**src/rtl/term_pkg.sv**
```systemverilog
// Shared constants, state encoding and LCD op bundle for the terminal parser.
// Imported by term_parser.
package term_pkg;

  localparam logic [7:0] CC_BS  = 8'h08;
  localparam logic [7:0] CC_TAB = 8'h09;
  localparam logic [7:0] CC_LF  = 8'h0A;
  localparam logic [7:0] CC_FF  = 8'h0C;
  localparam logic [7:0] CC_CR  = 8'h0D;

  localparam logic [7:0] LCD_CLEAR  = 8'h01;
  localparam logic [7:0] LCD_SETPOS = 8'h80;

  localparam logic [7:0] CH_SPACE = 8'h20;

  typedef enum logic [2:0] {
    IDLE,
    FETCH,
    DECODE,
    CLR_FILL,
    LCD_TX
  } state_t;

  typedef struct packed {
    logic       is_data;
    logic [7:0] data;
  } lcd_op_t;

  function automatic logic is_printable(input logic [7:0] b);
    return (b >= 8'h20) && (b <= 8'h7E);
  endfunction

endpackage

```
**src/rtl/lcd_ddram_map.sv**
```systemverilog
// HD44780 DDRAM address of a (row, col) cell.
// Rows 2/3 continue rows 0/1 past COLS.
module lcd_ddram_map #(
  parameter  int COLS = 16,
  parameter  int ROWS = 2,
  localparam int RW   = (ROWS > 1) ? $clog2(ROWS) : 1,
  localparam int CW   = (COLS > 1) ? $clog2(COLS) : 1
) (
  input  logic [RW-1:0] row,
  input  logic [CW-1:0] col,
  output logic [6:0]    addr
);

  logic [1:0] r2;
  logic [6:0] base;

  assign r2 = 2'(row);

  always_comb begin
    base = '0;
    unique case (r2)
      2'd0:    base = 7'h00;
      2'd1:    base = 7'h40;
      2'd2:    base = 7'(COLS);
      default: base = 7'(8'h40 + COLS);
    endcase
  end

  assign addr = base + 7'(col);

endmodule

```
**src/rtl/term_parser.sv**
```systemverilog
// Byte stream to character grid: cursor tracking, buffer writes and
// a short queue of LCD transactions per received byte.
module term_parser
  import term_pkg::*;
#(
  parameter  int COLS      = 16,
  parameter  int ROWS      = 2,
  parameter  int WRAP_MODE = 0,
  parameter  int TAB_W     = 4,
  localparam int RW = (ROWS > 1) ? $clog2(ROWS) : 1,
  localparam int CW = (COLS > 1) ? $clog2(COLS) : 1,
  localparam int AW = (COLS * ROWS > 1) ? $clog2(COLS * ROWS) : 1
) (
  input  logic          clk,
  input  logic          rst,
  input  logic [7:0]    fifo_dout,
  input  logic          fifo_empty,
  output logic          fifo_rd,
  output logic          buf_we,
  output logic [AW-1:0] buf_addr,
  output logic [7:0]    buf_din,
  output logic          lcd_valid,
  output logic [7:0]    lcd_data,
  output logic          lcd_is_data,
  input  logic          lcd_ready,
  output logic [RW-1:0] cursor_row,
  output logic [CW-1:0] cursor_col,
  output logic          busy
);

  localparam logic [CW-1:0] LAST_COL  = CW'(COLS - 1);
  localparam logic [RW-1:0] LAST_ROW  = RW'(ROWS - 1);
  localparam logic [AW-1:0] LAST_ADDR = AW'(COLS * ROWS - 1);

  state_t        state;
  logic          fetch_wait;
  logic [7:0]    cur;
  lcd_op_t       q [4];
  logic [1:0]    q_cnt;
  logic [1:0]    q_idx;

  logic [AW-1:0] cur_addr;
  logic          at_col;
  logic          at_row;
  logic [RW-1:0] nrow;
  logic [CW-1:0] ncol;
  logic          wrap;
  logic [7:0]    tab_col;
  logic [6:0]    dd_addr;
  logic [7:0]    setpos;
  lcd_op_t       seq [4];
  logic [1:0]    seq_n;

  assign busy     = (state != IDLE);
  assign cur_addr = AW'(int'(cursor_row) * COLS + int'(cursor_col));
  assign at_col   = (cursor_col == LAST_COL);
  assign at_row   = (cursor_row == LAST_ROW);
  assign tab_col  = (8'(cursor_col) & ~8'(TAB_W - 1)) + 8'(TAB_W);

  // Cursor after the latched byte takes effect.
  always_comb begin
    nrow = cursor_row;
    ncol = cursor_col;
    wrap = 1'b0;
    unique case (1'b1)
      is_printable(cur): begin
        if (!at_col) begin
          ncol = cursor_col + 1'b1;
        end else if (!(at_row && WRAP_MODE != 0)) begin
          ncol = '0;
          nrow = at_row ? '0 : cursor_row + 1'b1;
          wrap = 1'b1;
        end
      end
      cur == CC_LF: begin
        ncol = '0;
        if (!at_row) nrow = cursor_row + 1'b1;
        else if (WRAP_MODE == 0) nrow = '0;
      end
      cur == CC_CR: ncol = '0;
      cur == CC_BS: begin
        if (cursor_col != '0) ncol = cursor_col - 1'b1;
      end
      cur == CC_TAB: begin
        ncol = (tab_col > 8'(COLS - 1)) ? LAST_COL
                                         : tab_col[CW-1:0];
      end
      default: ;
    endcase
  end

  lcd_ddram_map #(
    .COLS(COLS),
    .ROWS(ROWS)
  ) u_map (
    .row (nrow),
    .col (ncol),
    .addr(dd_addr)
  );

  assign setpos = LCD_SETPOS | {1'b0, dd_addr};

  always_comb begin
    seq   = '{default: '0};
    seq_n = 2'd0;
    unique case (1'b1)
      is_printable(cur): begin
        seq[0] = '{1'b1, cur};
        seq[1] = '{1'b0, setpos};
        seq_n  = wrap ? 2'd2 : 2'd1;
      end
      cur == CC_LF, cur == CC_CR, cur == CC_TAB: begin
        seq[0] = '{1'b0, setpos};
        seq_n  = 2'd1;
      end
      cur == CC_BS && cursor_col != '0: begin
        seq[0] = '{1'b0, setpos};
        seq[1] = '{1'b1, CH_SPACE};
        seq[2] = '{1'b0, setpos};
        seq_n  = 2'd3;
      end
      default: ;
    endcase
  end

  always_ff @(posedge clk) begin
    if (rst) begin
      state       <= IDLE;
      fetch_wait  <= 1'b0;
      cur         <= '0;
      q_cnt       <= '0;
      q_idx       <= '0;
      fifo_rd     <= 1'b0;
      buf_we      <= 1'b0;
      buf_addr    <= '0;
      buf_din     <= '0;
      lcd_valid   <= 1'b0;
      lcd_data    <= '0;
      lcd_is_data <= 1'b0;
      cursor_row  <= '0;
      cursor_col  <= '0;
    end else begin
      unique case (state)
        IDLE: begin
          if (!fifo_empty) begin
            fifo_rd    <= 1'b1;
            fetch_wait <= 1'b1;
            state      <= FETCH;
          end
        end
        // First cycle pops, second sees the popped byte.
        FETCH: begin
          fifo_rd <= 1'b0;
          if (fetch_wait) begin
            fetch_wait <= 1'b0;
          end else begin
            cur   <= fifo_dout;
            state <= DECODE;
            if (is_printable(fifo_dout)) begin
              buf_we   <= 1'b1;
              buf_addr <= cur_addr;
              buf_din  <= fifo_dout;
            end else if (fifo_dout == CC_BS &&
                         cursor_col != '0) begin
              buf_we   <= 1'b1;
              buf_addr <= cur_addr - 1'b1;
              buf_din  <= CH_SPACE;
            end
          end
        end
        DECODE: begin
          buf_we     <= 1'b0;
          cursor_row <= nrow;
          cursor_col <= ncol;
          if (cur == CC_FF) begin
            buf_we   <= 1'b1;
            buf_addr <= '0;
            buf_din  <= CH_SPACE;
            state    <= CLR_FILL;
          end else if (seq_n == 2'd0) begin
            state <= IDLE;
          end else begin
            q     <= seq;
            q_cnt <= seq_n;
            q_idx <= 2'd1;
            lcd_valid <= 1'b1;
            {lcd_is_data, lcd_data} <= seq[0];
            state <= LCD_TX;
          end
        end
        CLR_FILL: begin
          if (buf_addr == LAST_ADDR) begin
            buf_we      <= 1'b0;
            cursor_row  <= '0;
            cursor_col  <= '0;
            q_cnt       <= 2'd1;
            q_idx       <= 2'd1;
            lcd_valid   <= 1'b1;
            lcd_is_data <= 1'b0;
            lcd_data    <= LCD_CLEAR;
            state       <= LCD_TX;
          end else begin
            buf_addr <= buf_addr + 1'b1;
          end
        end
        LCD_TX: begin
          if (lcd_ready) begin
            if (q_idx == q_cnt) begin
              lcd_valid   <= 1'b0;
              lcd_data    <= '0;
              lcd_is_data <= 1'b0;
              state       <= IDLE;
            end else begin
              {lcd_is_data, lcd_data} <= q[q_idx];
              q_idx <= q_idx + 1'b1;
            end
          end
        end
        default: state <= IDLE;
      endcase
    end
  end

endmodule

```
**config.mk**
```make
export PLATFORM = ihp-sg13g2
export DESIGN_NAME = term_parser
export DESIGN_NICKNAME = d
export VERILOG_FILES = /design/src/rtl/term_pkg.sv /design/src/rtl/lcd_ddram_map.sv /design/src/rtl/term_parser.sv
export SDC_FILE = /design/constraint.sdc
export NUM_CORES = 1
export LEC_CHECK = 0
export ABC_AREA = 1
export BUFFER_PORTS_ARGS = -buffer_cell sg13g2_buf_2
export CORE_ASPECT_RATIO = 0.7
export CORE_UTILIZATION = 25
export DETAILED_ROUTE_END_ITERATION = 8
export SYNTH_ARGS = -nofsm -noshare
export SYNTH_HDL_FRONTEND = slang
export SYNTH_SLANG_ARGS = --single-unit
```
**constraint.sdc**
```tcl
create_clock -name clk -period 2.13 [get_ports clk]
set_clock_uncertainty 0.2 [all_clocks]
set_input_delay 0.426 -clock clk [delete_from_list [all_inputs] [get_ports clk]]
set_output_delay 0.426 -clock clk [all_outputs]
set_load 0.1 [all_outputs]
```
==> results of run 1 <==
final cells by class:
cell class | count | area [um^2] | share of cell area [%]
clock inverters | 14 | 76.2 | 0.898
multi-input cells | 339 | 2970 | 35.0
flip-flops and latches | 66 | 3230 | 38.1
tie cells | 67 | 486 | 5.73
inverters | 69 | 397 | 4.68
repair buffers | 67 | 570 | 6.71
clock buffers | 17 | 749 | 8.83
per-stage QoR:
stage | hold WS (ns) | area (um^2) | setup WS, ns | util [%] | cells
after global placement | 0.0812 | 7660 | 0.294 | 28.6 | 608
final | 0.0926 | 8490 | 0.287 | 31.7 | 639
after global routing | 0.108 | 8490 | 0.100 | 31.7 | 639
after detailed placement | 0.0828 | 7660 | 0.313 | 28.6 | 608
after CTS | 0.0907 | 8490 | 0.314 | 31.7 | 639
after floorplan | 0.0658 | 7280 | 0.319 | - | 557
flip-flops by register name, indices dropped and copies added, names as in the netlist, 2 cells and up:
name        count
buf_addr        5
buf_din         7
cur             8
cursor_col      4
lcd_data        8
q              22
q_cnt           2
q_idx           2
state           3
power by group:
part / switching (mW) / internal [mW]
combinational: 1.29 / 0.421
sequential: 0.145 / 2.13
clock: 0.470 / 1.14
total: 1.91 / 3.69
path summary, 6_finish.rpt:
| check | slack [ns] | cells after the start | endpoint | start |
|---|---|---|---|---|
| worst min register to register | 0.09 | 2 | buf_we$_SDFFE_PP0P_ | buf_we$_SDFFE_PP0P_ |
| worst max-delay path | 0.29 | 14 | lcd_data[5]$_SDFFE_PP0P_ | cur[4]$_SDFFE_PP0P_ |
| worst max register to register | 0.29 | 14 | lcd_data[5]$_SDFFE_PP0P_ | cur[4]$_SDFFE_PP0P_ |
| worst min-delay path | 0.09 | 2 | buf_we$_SDFFE_PP0P_ | buf_we$_SDFFE_PP0P_ |
kinds of logic after synthesis:
| kind of cell | count (synthesis) | share of synthesized area (%) |
|---|---|---|
| XOR/XNOR | 6 | 1.28 |
| AO/OA/AOI/OAI | 116 | 16.4 |
| multiplexers | 3 | 0.800 |
| flip-flops | 66 | 47.5 |
| other | 2 | 0.213 |
| buffers and inverters | 85 | 8.56 |
| AND/OR/NAND/NOR | 214 | 25.2 |
cell usage in the layout, fill, tap and decap left out, types with 9 or more instances in the layout:
master    instances
a21oi_1          52
a22oi_1          11
buf_1            24
buf_16           16
buf_2            42
dfrbpq_1         66
inv_1            73
inv_2             9
nand2_1          90
nand3_1          20
nor2_1           58
nor3_1           17
o21ai_1          43
tiehi            66
per-layer routing:
layer | share of wire, % | GRT usage, % | vias up
Metal3 | 53 | 10.0 | 42
Metal1 | - | - | 1867
Metal5 | 0 | 0 | -
Metal4 | 1.3 | 0 | 0
Metal2 | 45 | 9.98 | 1484
critical path: cells and delay by family, from the launching register on:
kind	cells	cell delay (ns)
AO/OA/AOI/OAI	1	0.05
buffers and inverters	1	0.14
flip-flops	1	0.22
AND/OR/NAND/NOR	12	1.10
==> impl_metrics.json, run 1 <==
{
  "vias": 3393,
  "worstMarginPinSlew_ns": 0.441,
  "drv_fanout": 1,
  "synth_common_cells": "nand2_1, dfrbpq_1, inv_1",
  "hpwl_mm": 12.0,
  "crit_path_max_incr_delay_ns": 0.22,
  "synth.distinct_cells": 31,
  "grt_max_degree": 17,
  "fillers": 1816,
  "hold_viol": 0,
  "grt_pass1_vias": 3666,
  "critPathMaxFanout": 5,
  "via_per_inst": 5.31,
  "violations": "max-fanout violations",
  "nets": 639,
  "die-width_um": 232,
  "power_density_nw_per_um2": 660,
  "antenna_found_initial": 0,
  "hold_path.class": "register to register",
  "postSynthRegisterBits": 66,
  "cts-hold-fix-buffers": 0,
  "synth.avg_cell_area_um2": 13.8,
  "cts_buffers": 17,
  "drc_errors": 0,
  "setup_viol_count_final": 0,
  "cpMaxStageDelayCell": "dfrbpq_1",
  "clk_latency_ns": 0.30,
  "syn_inst": 492,
  "path_class": "register to register",
  "grt_use_total_pct": 5.03,
  "pin_count": 43,
  "clock-sinks": 66,
  "totalPowerFinal_mw": 5.60,
  "crit_required_ns": 2.10,
  "crit_path_end_kind": "register",
  "finalSetupTns_ns": 0,
  "port-buffer-count": 41,
  "drive_above_1_share_pct": 13.3,
  "drtIter0Drc": 127,
  "cap_violations": 0,
  "metal2_length_mm": 6.66,
  "crit_arrival_ns": 1.81,
  "drt_pre_antenna_iters": 4,
  "synth_top_area_share_pct": 47.5,
  "yosysWarningCount": 1,
  "cts_setup_buffers": 0,
  "p_leak_nw": 1180,
  "core_area_um2": 26800,
  "crit_chain": "nor2_2 -> nand2_1 -> nor2_1 -> nand3_1 -> nand2_1 -> nor2_1 -> nand2_1 -> nand2_2 -> nand2_2 -> nand2_2 -> buf_1 -> nor2_1 -> a21oi_1 -> nor2_1",
  "grt_pass1_wl_mm": 22.9,
  "syn_area_um2": 6800,
  "yosys_most_used_dff": "dfrbpq_1",
  "start_kind": "register",
  "tritoncts": "done",
  "post_drt_wl_per_cell_um": 23.0,
  "yosysMostFrequentCell": "nand2_1",
  "crit_path_frequent_cell": "nor2_1",
  "cts-root-buf": "buf_8",
  "postRouteAntennaNets": 0,
  "start_util_pct": 25.4,
  "slew_violations": 0,
  "dieArea_um2": 40200,
  "status": "complete, but fails checks",
  "synth_top_cells_by_area": "dfrbpq_1, nand2_1, a21oi_1",
  "wl_metal4_um": 186,
  "post-route-period-util_pct": 86.5,
  "cts_resized": 0,
  "cts.reportedPaths.clkPinSlew_ns": 0.03,
  "core.rowCount": 36,
  "die_y_um": 173,
  "slew-limit-headroom_pct": 82.4,
  "nWellTaps": 0,
  "htreeDepth": 4,
  "ir_drop_v": 0.00643,
  "gp_congestion": 0.472,
  "fmax_mhz": 543,
  "wl_mm": 14.7,
  "grt_overflow": 0,
  "rsz0062_at_grt": "no",
  "syn2layout_area_growth_pct": 24.7,
  "clockBufferDepth": 2,
  "yosysSeqAreaShare_pct": 47.5,
  "n_antenna_cell": 0,
  "yosysTopAreaCell": "dfrbpq_1",
  "finalCriticalPeriod_ns": 1.84,
  "wl_metal3_mm": 7.84
}
No activity file was read; power rests on OpenSTA's default activity.
==> run 2, diff against run 1 <==
==> constraint.sdc (replaced) <==
create_clock -name clk -period 2.13 [get_ports clk]
set_clock_uncertainty 0.2 [all_clocks]
set_input_delay 0.1065 -clock clk [delete_from_list [all_inputs] [get_ports clk]]
set_output_delay 0.1065 -clock clk [all_outputs]
set_load 0.1 [all_outputs]
==> impl_metrics.json, run 2 (synthesis results as in run 1) <==
{
  "grt_pass1_wl_mm": 23.2,
  "whs_ns": 0.0200,
  "final_core_util_pct": 32.2,
  "post-route-period-util_pct": 91.2,
  "antenna_found_initial": 0,
  "vias": 3453,
  "worstMarginPinSlew_ns": 0.427,
  "wl_metal3_mm": 7.79,
  "wl_metal4_um": 227,
  "cts_buffers": 17,
  "dieArea_um2": 40200,
  "crit_required_ns": 2.09,
  "nWellTaps": 0,
  "cts_resized": 0,
  "reg_top3": "q x22, cur x8, lcd_data x8",
  "drv_fanout": 1,
  "fmax_mhz": 515,
  "grt_overflow": 0,
  "cap_violations": 0,
  "power_density_nw_per_um2": 651,
  "final_cell_count_no_fill": 645,
  "wl_mm": 14.9,
  "rsz0062_at_grt": "no",
  "finalSetupTns_ns": 0,
  "core.rowCount": 36,
  "crit_arrival_ns": 1.90,
  "postRouteAntennaNets": 0,
  "setup_viol_count_final": 0,
  "start_kind": "register",
  "die_y_um": 173,
  "layout_commonest_cell": "nand2_1",
  "top_register": "q",
  "syn2layout_area_growth_pct": 26.6,
  "path_class": "register to register",
  "placed_cells_incl_taps": 604,
  "fillers": 1806,
  "worstHoldStart": "lcd_ready",
  "nets": 645,
  "crit_path_end_kind": "register",
  "startpoint": "cursor_col[2]$_SDFFE_PP0P_",
  "htreeDepth": 4,
  "clockBufferDepth": 2,
  "drtIter0Drc": 99,
  "gp_congestion": 0.471,
  "rr_startpoint": "cursor_col[2]$_SDFFE_PP0P_",
  "drive_above_1_share_pct": 12.9,
  "grt_use_total_pct": 5.13,
  "clock-sinks": 66,
  "grt_max_degree": 17,
  "largest_reg_flops": 22,
  "seq_area_um2": 3230,
  "finalCriticalPeriod_ns": 1.94,
  "tritoncts": "done",
  "slew-limit-headroom_pct": 83.0,
  "slew_violations": 0,
  "drt_pre_antenna_iters": 4,
  "p_leak_nw": 1170,
  "die-width_um": 232,
  "port-buffer-count": 41,
  "layout_common_cells": "nand2_1, inv_1, dfrbpq_1, tiehi, nor2_1",
  "start_util_pct": 25.4,
  "status": "complete, but fails checks",
  "multi_input_comb_area_um2": 2970,
  "post_drt_wl_per_cell_um": 23.1,
  "clk_latency_ns": 0.29,
  "ir_drop_v": 0.0177,
  "pin_count": 43,
  "hpwl_mm": 11.9,
  "grt_pass1_vias": 3670,
  "metal2_length_mm": 6.89,
  "n_antenna_cell": 0,
  "core_area_um2": 26800,
  "cts-root-buf": "buf_8",
  "hold_viol": 0,
  "cts.reportedPaths.clkPinSlew_ns": 0.03,
  "violations": "max-fanout violations",
  "hold_path.class": "input port to register",
  "critPathMaxFanout": 8,
  "drc_errors": 0,
  "via_per_inst": 5.35
}
## run 2: cell types whose count changed in the layout (fill, tap and decap cells not counted)
cell	change
dlygate4sd3_1	+10
buf_2	-1
buf_4	-1
buf_1	-2
## run 2: worst paths after layout
kind                            cells past startpoint  slack, ns               endpoint
worst max-delay path                               11       0.19        q[16]$_DFFE_PP_
worst min register to register                      2       0.09    q[10]$_SDFFCE_PN0P_
worst min-delay path                                5       0.02  q_idx[0]$_SDFFE_PP0P_
worst max register to register                     11       0.19        q[16]$_DFFE_PP_
## run 2: routing by layer
metal | up-vias | GRT usage (%) | share of wire [%]
Metal3 | 26 | 9.86 | 52
Metal2 | 1543 | 10.6 | 46
Metal1 | 1884 | - | -
Metal4 | 0 | 0.0541 | 1.5
Metal5 | - | 0 | 0
## run 2: worst max-delay path, stage by stage, from the launching register on
cell and delay [ns]:
dfrbpq_1 0.29, inv_1 0.15, nand2_1 0.08, nor2_1 0.08, nor3_2 0.20, inv_2 0.11, nand3_1 0.06, nand2_1 0.19
buf_1 0.20, inv_2 0.10, nand2_1 0.08, o21ai_1 0.05
## run 2: cell type report
class                      instances  area share (%)
clock buffer                      17            8.70
clock inverter                    14           0.885
inverter                          69            4.61
multi-input combinational        339            34.5
sequential                        66            37.5
tie                               67            5.65
timing repair buffer              73            8.07
## run 2: timing repair
action                    in CTS  in global routing
hold endpoints to repair      26                  0
hold buffers                  10                  0
setup buffers                  0                  0
## run 2: where the power goes
group	total (mW)	switching [mW]	internal (mW)
Clock	1.61	0.472	1.14
Combinational	1.72	1.29	0.425
Sequential	2.28	0.147	2.13
## run 2: metrics by stage
stage	setup WS (ns)	total power, mW	cell area [um^2]
global route	0.0359	5.88	8610
floorplan	0.319	3.57	7280
global placement	0.258	3.99	7620
finish	0.187	5.61	8610
detailed placement	0.240	3.99	7620
CTS	0.200	5.64	8610
==> run 3, diff against run 2 <==
Settings changed: CELL_PAD_IN_SITES_DETAIL_PLACEMENT from default to 0, CELL_PAD_IN_SITES_GLOBAL_PLACEMENT from default to 2, PLACE_DENSITY_LB_ADDON from default to 0.1.
==> impl_metrics.json, run 3 (synthesis results as in run 1) <==
{
  "status": "complete, but fails checks",
  "violations": "max-fanout violations",
  "p_leak_nw": 1160,
  "gp_congestion": 0.471,
  "finalCriticalPeriod_ns": 1.86,
  "metal2_length_mm": 7.99,
  "setup_viol_count_final": 0,
  "wl_metal4_um": 193,
  "cts_setup_buffers": 0,
  "clk_latency_ns": 0.30,
  "grt_pass1_wl_mm": 27.1,
  "rr_worst_depth": 11,
  "syn2layout_area_growth_pct": 27.5,
  "slew_violations": 0,
  "postRouteAntennaNets": 0,
  "hold_path.class": "input port to register",
  "crit_required_ns": 2.11,
  "layout_common_cells": "nand2_1, inv_1, dfrbpq_1, tiehi, nor2_1",
  "path_class": "register to register",
  "routed.top_layer": "Metal5",
  "reg_top3": "q x22, cur x8, lcd_data x8",
  "via_per_inst": 5.49,
  "grt_overflow": 0,
  "placed_cells_incl_taps": 612,
  "multi_input_comb_area_um2": 2970,
  "vias": 3583,
  "fillers": 1839,
  "nWellTaps": 0,
  "reg2reg_to": "lcd_data[2]$_SDFFE_PP0P_",
  "tritoncts": "done",
  "hold_end": "q_idx[0]$_SDFFE_PP0P_",
  "critPathMaxFanout": 8,
  "post_drt_wl_per_cell_um": 26.9,
  "power_density_nw_per_um2": 656,
  "start_kind": "register",
  "ir_drop_v": 0.00995,
  "rr_startpoint": "cursor_col[2]$_SDFFE_PP0P_",
  "seq_area_um2": 3230,
  "clock-sinks": 66,
  "top_register": "q",
  "htreeDepth": 4,
  "post-route-period-util_pct": 87.1,
  "wl_metal3_mm": 9.39,
  "drtIter0Drc": 124,
  "core.rowCount": 36,
  "fmax_mhz": 539,
  "start_util_pct": 25.4,
  "hold_viol": 0,
  "die_y_um": 173,
  "nets": 653,
  "finalSetupTns_ns": 0,
  "wl_mm": 17.6,
  "antenna_found_initial": 0,
  "cap_violations": 0,
  "largest_reg_flops": 22,
  "die-width_um": 232,
  "grt_use_total_pct": 6.06,
  "slew-limit-headroom_pct": 80.3,
  "r2r_setup_slack_ns": 0.27,
  "worstMarginPinSlew_ns": 0.494,
  "drive_above_1_share_pct": 13.0,
  "drt_pre_antenna_iters": 4,
  "worstHoldStart": "lcd_ready",
  "min_path_cells": 5,
  "crit_path_end_kind": "register",
  "totalPowerFinal_mw": 5.69,
  "drv_fanout": 1,
  "layout_commonest_cell": "nand2_1",
  "cts.reportedPaths.clkPinSlew_ns": 0.03,
  "dieArea_um2": 40200,
  "port-buffer-count": 41,
  "final_cell_count_no_fill": 653,
  "clockBufferDepth": 2,
  "cts-root-buf": "buf_8",
  "crit_arrival_ns": 1.83,
  "core_area_um2": 26800,
  "grt_max_degree": 17,
  "hpwl_mm": 14.4,
  "drc_errors": 0,
  "cts_buffers": 17,
  "grt_pass1_vias": 3933,
  "rsz0062_at_grt": "no",
  "n_antenna_cell": 0,
  "pin_count": 43
}
run 3: cell count changes in the layout (fill, tap and decap cells not counted):
| cell | before | now |
|---|---|---|
| buf_2 | 41 | 43 |
| buf_1 | 22 | 28 |
run 3: routing by layer:
| metal | global-route usage (%) | up-vias |
|---|---|---|
| Metal5 | 0 | - |
| Metal2 | 12.4 | 1647 |
| Metal4 | 0 | 3 |
| Metal3 | 11.8 | 35 |
| Metal1 | - | 1898 |
run 3: worst max-delay path by stage:
stage / start / endpoint / slack [ns] / cells past startpoint
after floorplan: cursor_col[2]$_SDFFE_PP0P_ / q[33]$_DFFE_PP_ / 0.32 / 11
after global placement: cursor_col[2]$_SDFFE_PP0P_ / lcd_data[2]$_SDFFE_PP0P_ / 0.28 / 11
after detailed placement: cursor_col[2]$_SDFFE_PP0P_ / lcd_data[2]$_SDFFE_PP0P_ / 0.26 / 11
after CTS: cursor_col[2]$_SDFFE_PP0P_ / lcd_data[2]$_SDFFE_PP0P_ / 0.25 / 11
after global routing: cursor_col[2]$_SDFFE_PP0P_ / lcd_is_data$_SDFFE_PP0P_ / 0.12 / 10
final: cursor_col[2]$_SDFFE_PP0P_ / lcd_data[2]$_SDFFE_PP0P_ / 0.27 / 11
run 3: critical path, stage by stage (launching register included):
cell and delay (ns):
dfrbpq_1 0.30, inv_1 0.18, nand2_1 0.08, nor2_1 0.08, nor3_2 0.16, nor2b_1 0.07
nand2_1 0.07, nand2_2 0.09, a21oi_2 0.23, buf_1 0.15, o21ai_1 0.07, nor2b_1 0.06
run 3: where the power goes:
part	switching, mW	total, mW	internal (mW)
clock network	0.500	1.64	1.14
registers	0.144	2.27	2.13
logic	1.33	1.77	0.445
total	1.97	5.69	3.72
run 3: metrics by stage:
step / hold slack (ns) / utilization [%] / instance area, um^2 / worst slack (ns)
after global routing: 0.0535 / 32.4 / 8670 / 0.123
after CTS: 0.0106 / 32.4 / 8670 / 0.253
after global placement: 0.0845 / 28.7 / 7680 / 0.278
after floorplan: 0.0291 / - / 7280 / 0.319
final: 0.0136 / 32.4 / 8670 / 0.275
after detailed placement: 0.0821 / 28.7 / 7680 / 0.264
run 3: repair_timing:
item | 4_1_cts | 5_1_grt
hold buffers | 10 | 0
endpoints found under the hold margin | 23 | 0
gates resized for setup | 0 | 0
run 3: final cells by class:
type                       instances  area share [%]
sequential                        66            37.3
clock inverter                    14           0.879
multi-input combinational        339            34.3
clock buffer                      17            8.64
timing repair buffer              81            8.72
tie                               67            5.61
inverter                          69            4.58
